## config.mk

```make
export PLATFORM = ihp-sg13g2
export DESIGN_NAME = fifo_wr_arbiter
export DESIGN_NICKNAME = d
export VERILOG_FILES = /design/src/rtl/fifo_wr_arbiter.sv
export SDC_FILE = /design/constraint.sdc
export NUM_CORES = 1
export LEC_CHECK = 0
export ABC_AREA = 1
export BUFFER_PORTS_ARGS = -buffer_cell sg13g2_buf_2
export CAP_MARGIN = 20
export CORE_ASPECT_RATIO = 0.9
export CORE_MARGIN = 20
export CORE_UTILIZATION = 30
export CTS_CLUSTER_DIAMETER = 80
export CTS_CLUSTER_SIZE = 7
export DETAILED_ROUTE_END_ITERATION = 12
export GPL_TIMING_DRIVEN = 0
export PLACE_DENSITY = 0.53
export SLEW_MARGIN = 20
export SYNTH_ARGS = -nofsm -noshare
export SYNTH_HDL_FRONTEND = slang
export SYNTH_SLANG_ARGS = --single-unit
```

## constraint.sdc

```tcl
create_clock -name clk -period 1.2 [get_ports clk]
set_input_delay 0.18 -clock clk [delete_from_list [all_inputs] [get_ports clk]]
set_output_delay 0.18 -clock clk [all_outputs]
set_load 0.02 [all_outputs]
```

## src/rtl/fifo_wr_arbiter.sv

```systemverilog
// fifo_wr_arbiter: round-robin arbiter granting atomic write bursts from two requesters to one FIFO port
module fifo_wr_arbiter #(
    parameter int DATA_WIDTH = 8,
    parameter int CNT_WIDTH  = 5,
    parameter int MAX_BURST  = 8,
    localparam int LEN_WIDTH = $clog2(MAX_BURST) + 1
) (
    input  logic                  clk,
    input  logic                  reset,
    input  logic                  req0,
    input  logic                  req1,
    input  logic [LEN_WIDTH-1:0]  len0,
    input  logic [LEN_WIDTH-1:0]  len1,
    input  logic [DATA_WIDTH-1:0] data0,
    input  logic [DATA_WIDTH-1:0] data1,
    output logic                  gnt0,
    output logic                  gnt1,
    output logic                  take0,
    output logic                  take1,
    output logic                  done0,
    output logic                  done1,
    output logic                  fifo_wren,
    output logic [DATA_WIDTH-1:0] fifo_wrdata,
    input  logic                  fifo_wrdone,
    input  logic [CNT_WIDTH-1:0]  fifo_num_free
);
    localparam logic [1:0] IDLE  = 2'd0;
    localparam logic [1:0] WRITE = 2'd1;
    localparam logic [1:0] DONE  = 2'd2;

    logic [1:0]           state_q, state_d;
    logic [LEN_WIDTH-1:0] rem_q, rem_d;
    logic                 sel_q, sel_d;
    logic                 last_q, last_d;
    logic                 el0, el1, pick1, busy;

    assign el0   = req0 && len0 != '0 && int'(len0) <= MAX_BURST && int'(len0) <= int'(fifo_num_free);
    assign el1   = req1 && len1 != '0 && int'(len1) <= MAX_BURST && int'(len1) <= int'(fifo_num_free);
    assign pick1 = el1 && (!el0 || !last_q);
    assign busy  = state_q == WRITE || state_q == DONE;

    assign gnt0        = busy && !sel_q;
    assign gnt1        = busy && sel_q;
    assign fifo_wren   = state_q == WRITE;
    assign fifo_wrdata = fifo_wren ? (sel_q ? data1 : data0) : '0;
    assign take0       = gnt0 && fifo_wren && fifo_wrdone;
    assign take1       = gnt1 && fifo_wren && fifo_wrdone;
    assign done0       = gnt0 && state_q == DONE;
    assign done1       = gnt1 && state_q == DONE;

    // arbitrate in IDLE, count down acknowledged words in WRITE, one-cycle DONE before returning
    always_comb begin
        state_d = state_q;
        rem_d   = rem_q;
        sel_d   = sel_q;
        last_d  = last_q;
        if (state_q == IDLE) begin
            if (el0 || el1) begin
                state_d = WRITE;
                sel_d   = pick1;
                last_d  = pick1;
                rem_d   = pick1 ? len1 : len0;
            end
        end else if (state_q == WRITE) begin
            if (fifo_wrdone) begin
                rem_d   = rem_q - LEN_WIDTH'(1);
                state_d = rem_q == LEN_WIDTH'(1) ? DONE : WRITE;
            end
        end else begin
            state_d = IDLE;
        end
    end

    // state registers; pointer resets to requester 1 so requester 0 wins the first tie
    always_ff @(posedge clk or posedge reset) begin
        if (reset) begin
            state_q <= IDLE;
            rem_q   <= '0;
            sel_q   <= 1'b0;
            last_q  <= 1'b1;
        end else begin
            state_q <= state_d;
            rem_q   <= rem_d;
            sel_q   <= sel_d;
            last_q  <= last_d;
        end
    end
endmodule

```

=== Yosys cells after proc, flatten, opt, wreduce, memory -nomap -nowiden ===
Cells that the tools add are included.

* Register bits: 8
* Input port bits: 34
* Output and inout bits: 15
* Logic and storage cells: 55

* Add/subtract/negate cells: 1
* Order comparisons: 4
* Equal/unequal tests: 5
* Multiplexer cells: 12
* Reductions and logical operators: 29

{| class="wikitable"
|+ Operator list
! kind !! count
|-
| $mux W4 || 5
|-
| $mux W8 || 2
|-
| $logic_and A1 B1 Y1 || 15
|-
| $le A4 B5 Y1 || 2
|-
| $mux W2 || 5
|-
| $le A4 B4 Y1 const B || 2
|-
| $reduce_bool A4 Y1 || 2
|-
| $eq A4 B1 Y1 const B || 1
|-
| $reduce_and A2 Y1 || 2
|-
| $reduce_bool A2 Y1 || 2
|-
| $sub A4 B1 Y4 const B || 1
|-
| $logic_not A1 Y1 || 3
|-
| $logic_or A1 B1 Y1 || 3
|-
| $ne A3 B1 Y1 const B || 1
|-
| $reduce_and A3 Y1 || 1
|-
| $eq A2 B1 Y1 const B || 1
|-
| $eq A2 B2 Y1 const B || 1
|-
| $logic_not A2 Y1 || 1
|-
| $ne A2 B1 Y1 const B || 1
|}

=== Logic depth before layout (Yosys ltp) ===
Gate-level depths: netlist of run 1.

* Word-level depth: 10
* Mapped depth: 12
* Depth with buffers taken out: 12

=== Worst setup path after synthesis of run 1 ===
Ideal clock, no wire load.

* Kind: flip-flop to output port
* From: register state_q[0]
* To: output port gnt0
* Data arrival time: 788 ps
* Path slack: 232 ps
* Stages on the path, launching flop included: 6
* Buffers on the path: 1
* Path through: dfrbpq_1 inv_1 nor2_1 buf_1 inv_1 a21oi_1

* Longest elaborated chain between the ends: 3
* Elaborated cells between the ends (all ways): 4
* Classes of those cells: eq/ne (2); reduce/logical (2)

{| class="wikitable"
|+ RTL lines
! what !! line !! source
|-
| start: declaration || 31 || <nowiki>logic [1:0] state_q, state_d;</nowiki>
|-
| start signal: assignment || 82 || <nowiki>state_q <= state_d;</nowiki>
|-
| $eq A2 B1 Y1 || - ||
|-
| net fifo_wren || 22 || <nowiki>output logic fifo_wren,</nowiki>
|-
| $logic_or A1 B1 Y1 || 40 || <nowiki>assign busy = state_q == WRITE || state_q == DONE;</nowiki>
|-
| $logic_and A1 B1 Y1 || 42 || <nowiki>assign gnt0 = busy && !sel_q;</nowiki>
|-
| end: declaration || 16 || <nowiki>output logic gnt0,</nowiki>
|}

The timed path passes the listed nets, and every way through them passes these cells.

=== Final worst setup path of run 1 ===
* From: register state_q[0]
* To: output port fifo_wrdata[6]

* Longest elaborated chain between the ends: 2

{| class="wikitable"
|+ RTL lines
! what !! line !! source
|-
| $eq A2 B1 Y1 || 44 || <nowiki>assign fifo_wren = state_q == WRITE;</nowiki>
|-
| $mux W8 || 45 || <nowiki>assign fifo_wrdata = fifo_wren ? (sel_q ? data1 : data0) : '0;</nowiki>
|-
| end: declaration || 23 || <nowiki>output logic [DATA_WIDTH-1:0] fifo_wrdata,</nowiki>
|}

No other way between the ends.

==> impl_metrics.json, run 1 <==
{
  "status": "completed",
  "yosysWarnings": 1,
  "cts_sinks": 8,
  "htreeDepth": 1,
  "dp_hpwl_mm": 3.690,
  "crit_buf_inv": 4,
  "routed_wl_mm": 4.260,
  "critPathMaxFanout": 8,
  "rrSetupSlack_ns": 0.15,
  "antenna_cells": 0,
  "ir_worst_vdd_uv": 3155,
  "worstSetupPathType": "register to output port",
  "rows": 17,
  "yosysUniqueCellTypes": 18,
  "grt_pass1_vias": 1051,
  "drc": 0,
  "whs_ns": 0.2403,
  "fmax_mhz": 887.2,
  "grt_pass1_wl_mm": 6.753,
  "grt_max_degree": 9,
  "path_depth": 7,
  "synth.avg_cell_area_um2": 10.40,
  "cts_tree": "built",
  "vias": 1052,
  "tightest_slew_ns": 0.2326,
  "ys_seq_area_share_pct": 25.47,
  "cts_made_buffers": 3,
  "power_density_mw_per_mm2": 737.3,
  "reg2reg_depth": 6,
  "n_fill_cell": 328,
  "cpLargestDelayFamily": "buffers and inverters",
  "die_w_um": 115.5,
  "leakagePower_nw": 177.7,
  "synth-seq-cells": 8,
  "portBuffers": 48,
  "drive_gt1_share_pct": 37.25,
  "critical_path_required_ns": 1.02,
  "synth_nets": 182,
  "r2r_end": "sel_q$_DFFE_PP0P_",
  "power_mw": 1.538,
  "firstDrtPassIters": 4,
  "wl_metal2_mm": 2.193,
  "skew_ns": 0.003684,
  "slowest_delay_ns": 0.20,
  "timing.rr.start": "state_q[1]$_DFFE_PP0P_",
  "worstSetupEndpoint": "fifo_wrdata[6]",
  "fin_tns_setup_ns": 0,
  "clk_pin_slew_ns": 0.03,
  "well_tap_count": 0,
  "clock_path_buffers": 2,
  "io_pins": 49,
  "syn_area_mm2": 0.001539,
  "grt_antenna_before_repair": 0,
  "rsz0062_at_grt": "no",
  "core_mm2": 0.004812,
  "endpoint_kind": "output port",
  "postRouteAntennaNets": 0,
  "drv_fanout": 0,
  "wl_metal4_um": 32,
  "area_growth_syn_to_layout_pct": 35.61,
  "regArea_um2": 393.7,
  "multiInputGateArea_um2": 978.0,
  "globalplace.congestion": 0.6122,
  "fin_crit_ns": 1.127,
  "track_usage_pct": 4.869,
  "crit_start": "state_q[0]$_DFFE_PP0P_",
  "initial_core_util_pct": 31.98,
  "crit_arrival_ns": 0.95,
  "drv_cap": 0,
  "min_path_type": "primary input to register",
  "clock_latency_ns": 0.16,
  "slew_viol_final": 0,
  "crit_path_start_kind": "register",
  "dieArea_mm2": 0.01247,
  "final-hold-violation-count": 0,
  "wl_metal3_mm": 2.033,
  "vias_per_cell": 5.157,
  "min_period_over_period_pct": 93.93,
  "max_slew_margin_pct": 90.73,
  "postSynthCellCount": 148,
  "path_cells": "inv_2 -> nor2_2 -> buf_2 -> buf_4 -> o21ai_1 -> a21oi_1 -> buf_2",
  "cts-root-buf": "buf_4",
  "initialDrtViolationCount": 54,
  "postCtsSetupBuffers": 0,
  "worst_path_max_delay_cell": "dfrbpq_1",
  "grt-ovfl-total": 0,
  "setup-violations-final": 0,
  "die_h_um": 107.9,
  "wire_per_inst_um": 20.88,
  "nets": 240,
  "crit_top_cell": "buf_2"
}
## logic make-up after synthesis
| group | Yosys count | synth area share, % |
|---|---|---|
| xor gates and xnor gates | 1 | 0.9434 |
| and+or+nand+nor | 75 | 40.69 |
| DFF | 8 | 25.47 |
| AOI/OAI and AO/OA | 35 | 21.69 |
| buffers and inverters | 29 | 11.20 |
## per-layer routing
layer   global-route usage [%]  up-vias  share of wire, %
Metal1                       -      595                 -
Metal2                   12.40      447                51
Metal3                   7.835       10                48
Metal4                       0        0              0.75
Metal5                       0        -                 0
## stage by stage
step           cell area (um^2)  util (%)  worst slack [ns]  instances
3_3_place_gp               1974     41.03           0.07499        196
5_1_grt                    2087     43.36          0.002878        204
6_report                   2087     43.36           0.07289        204
4_1_cts                    2065     42.91          0.003314        204
3_5_place_dp               2010     41.78          0.008121        201
2_1_floorplan              1539         -            0.2318        148
## worst min-delay path, cell delays in order
cell and delay, ns:
buf_2 0.06, nor2_1 0.05, a21o_1 0.08
## synth_stat cells (all sizes together)
| master | count | share of area (%) |
|---|---|---|
| nand3 | 13 | 7.7 |
| a21oi | 23 | 14 |
| inv | 27 | 10 |
| nand2 | 31 | 17 |
| nand3b | 1 | 0.83 |
| buf | 2 | 0.94 |
| a22oi | 2 | 1.4 |
| nor3 | 5 | 2.9 |
| xnor2 | 1 | 0.94 |
| o21ai | 8 | 4.7 |
| dfrbpq | 8 | 25 |
| nor2 | 25 | 13 |
| a21o | 2 | 1.7 |
## sequential cells by signal, indices dropped and copies added (netlist names)
signal   cells
state_q      2
last_q       1
rem_q        4
sel_q        1
## power breakdown
group	internal, mW	switching [mW]
clock	0.0914	0.0621
sequential	0.496	0.0575
combinational	0.337	0.494
total	0.924	0.614
## cell usage in the layout (no fill, tap or decap), types with 4 or more instances in the layout
cell	count
o21ai_1	8
nor2_1	21
nand2_1	22
a21oi_1	22
inv_2	4
inv_1	22
nor3_1	5
dfrbpq_1	7
nand2_2	9
nand3_1	13
buf_4	6
buf_2	50
nor2_2	4
## what timing repair did
action                                 CTS  global route
gates resized for setup                  4             7
hold buffers                             0             0
setup endpoints to repair               10            10
endpoints found under the hold margin    0             0
## final cells by class
| class | count | area share (%) |
|---|---|---|
| multi-input cells | 111 | 46.87 |
| clock buffers | 3 | 2.087 |
| flip-flops and latches | 8 | 18.87 |
| plain buffers | 2 | 0.8696 |
| inverters | 27 | 7.652 |
| repair buffers | 53 | 23.65 |
## how the worst min path moves through the flow
stage | start | endpoint | depth (start not counted)
detailed placement | last_q$_DFFE_PP1P_ | last_q$_DFFE_PP1P_ | 2
floorplan | last_q$_DFFE_PP1P_ | last_q$_DFFE_PP1P_ | 2
global placement | last_q$_DFFE_PP1P_ | last_q$_DFFE_PP1P_ | 2
CTS | fifo_wrdone | state_q[0]$_DFFE_PP0P_ | 3
global route | fifo_wrdone | state_q[0]$_DFFE_PP0P_ | 3
finish | fifo_wrdone | state_q[0]$_DFFE_PP0P_ | 3
Note: power is estimated with default switching activity, not from simulation.
==> run 2: changes to the inputs <==
--- a/config.mk
+++ b/config.mk
@@ -16,6 +16,7 @@
 export DETAILED_ROUTE_END_ITERATION = 12
 export GPL_TIMING_DRIVEN = 0
 export PLACE_DENSITY = 0.53
+export RECOVER_POWER = 50
 export SLEW_MARGIN = 20
 export SYNTH_ARGS = -nofsm -noshare
 export SYNTH_HDL_FRONTEND = slang
==> run 2 against run 1 <==
First-iteration DRC count fell by 5.6%; sequential power about the same; highest routed layer unchanged; critical path type unchanged; final area down 0.52%.
==> impl_metrics.json, run 2 (synthesis results as in run 1) <==
{
  "area_growth_syn_to_layout_pct": 34.91,
  "dieArea_mm2": 0.01247,
  "drive_gt1_share_pct": 34.80,
  "grt_antenna_before_repair": 0,
  "cts_resized": 4,
  "crit_buf_inv": 5,
  "ir_worst_vdd_uv": 3091,
  "rows": 17,
  "routed_wl_mm": 4.270,
  "setup-violations-final": 0,
  "drv_cap": 0,
  "final_common_cell": "buf_2",
  "worst_path_max_delay_cell": "dfrbpq_2",
  "reg_top3": "rem_q: 4 flops, state_q: 2 flops",
  "final_core_util_pct": 43.14,
  "firstDrtPassIters": 4,
  "antenna_cells": 0,
  "die_w_um": 115.5,
  "whs_ns": 0.2330,
  "skew_ns": 0.003589,
  "n_fill_cell": 332,
  "globalplace.congestion": 0.6122,
  "fin_crit_ns": 1.125,
  "postCtsSetupBuffers": 0,
  "grt-ovfl-total": 0,
  "vias": 1059,
  "vias_per_cell": 5.191,
  "well_tap_count": 0,
  "core_mm2": 0.004812,
  "tightest_slew_ns": 0.2326,
  "min_path_type": "primary input to register",
  "rsz0062_at_grt": "no",
  "drv_fanout": 0,
  "cts_tree": "built",
  "clock_latency_ns": 0.16,
  "most-common-layout-cells": "buf_2, nand2_1, inv_1, a21oi_1, nor2_1",
  "grt_pass1_vias": 1051,
  "grt_pass1_wl_mm": 6.753,
  "top_register": "rem_q",
  "fin_tns_setup_ns": 0,
  "power_frac_clock_pct": 10.0,
  "max_slew_margin_pct": 90.73,
  "final-hold-violation-count": 0,
  "cts_hold_buf": 0,
  "crit_arrival_ns": 0.95,
  "initialDrtViolationCount": 51,
  "min_period_over_period_pct": 93.76,
  "power_density_mw_per_mm2": 737.3,
  "initial_core_util_pct": 31.98,
  "worstSetupPathType": "register to output port",
  "p_switching_mw": 0.6108,
  "cts-root-buf": "buf_4",
  "endpoint_kind": "output port",
  "status": "completed",
  "slew_viol_final": 0,
  "crit_path_start_kind": "register",
  "critical_path_required_ns": 1.02,
  "clock_path_buffers": 2,
  "portBuffers": 48,
  "largest_reg_flops": 4,
  "postRouteAntennaNets": 0,
  "wire_per_inst_um": 20.93,
  "htreeDepth": 1,
  "pwr-share-comb_pct": 53.8,
  "fmax_mhz": 888.8,
  "nets": 240,
  "clk_pin_slew_ns": 0.03,
  "dp_hpwl_mm": 3.690,
  "io_pins": 49,
  "track_usage_pct": 4.869,
  "pwr-share-seq_pct": 36.2,
  "drc": 0,
  "swShare_pct": 39.91,
  "die_h_um": 107.9,
  "grt_max_degree": 9,
  "slowest_delay_ns": 0.20,
  "intPower_mw": 0.9193,
  "cts_sinks": 8,
  "cts_made_buffers": 3,
  "cpLargestDelayFamily": "buffers and inverters",
  "path_cells": "inv_1 -> buf_4 -> buf_2 -> buf_4 -> a21oi_1 -> buf_2",
  "critPathMaxFanout": 8,
  "leakagePower_nw": 177.3
}
run 2: cell types whose count changed in the layout (fill, tap and decap cells not counted):
cell     delta
nand2_2     -1
buf_2       -4
buf_1       +4
nand2_1     +1
run 2: path summary, 6_finish.rpt:
| check | from | endpoint | slack, ns | cells after the start |
|---|---|---|---|---|
| min in group asynchronous | reset | last_q$_DFFE_PP1P_ | 0.41 | 2 |
| max | sel_q$_DFFE_PP0P_ | fifo_wrdata[7] | 0.07 | 6 |
| min reg2reg | last_q$_DFFE_PP1P_ | last_q$_DFFE_PP1P_ | 0.30 | 2 |
| max reg2reg | state_q[1]$_DFFE_PP0P_ | sel_q$_DFFE_PP0P_ | 0.15 | 6 |
| max in group asynchronous | reset | state_q[1]$_DFFE_PP0P_ | 0.76 | 2 |
| min | fifo_wrdone | state_q[0]$_DFFE_PP0P_ | 0.23 | 3 |
run 2: cell type report:
type | instances | area (um^2) | share of cell area (%)
Multi-Input combinational cell | 111 | 974.3 | 46.94
Buffer | 2 | 18.14 | 0.8741
Inverter | 27 | 159.7 | 7.692
Clock buffer | 3 | 43.55 | 2.098
Sequential cell | 8 | 393.7 | 18.97
Timing Repair Buffer | 53 | 486.3 | 23.43
run 2: power by group through the flow:
stage	combinational (mW)	clock [mW]	sequential, mW
after floorplan	0.499	0	0.538
after global placement	0.759	0	0.551
after detailed placement	0.787	0	0.557
after CTS	0.806	0.156	0.553
after global routing	0.909	0.165	0.567
final	0.823	0.154	0.554
run 2: routing by layer:
metal / wire, um / GRT usage (%)
Metal5: 0 / 0
Metal2: 2200 / 12.40
Metal4: 30 / 0
Metal3: 2040 / 7.835
run 2: stage by stage:
stage / cell area (um^2) / setup WS (ns) / total power [mW] / instances
6_report: 2076 / 0.07487 / 1.530 / 204
5_1_grt: 2076 / 0.008120 / 1.640 / 204
4_1_cts: 2065 / 0.003314 / 1.515 / 204
3_5_place_dp: 2010 / 0.008121 / 1.344 / 201
3_3_place_gp: 1974 / 0.07499 / 1.311 / 196
2_1_floorplan: 1539 / 0.2318 / 1.037 / 148
run 2: worst register-to-register path: stages (launching register included):
cell      delay (ns)
dfrbpq_1        0.22
nor2_2          0.09
buf_1           0.19
nand2_2         0.09
buf_1           0.14
nor2_1          0.11
a21o_1          0.09
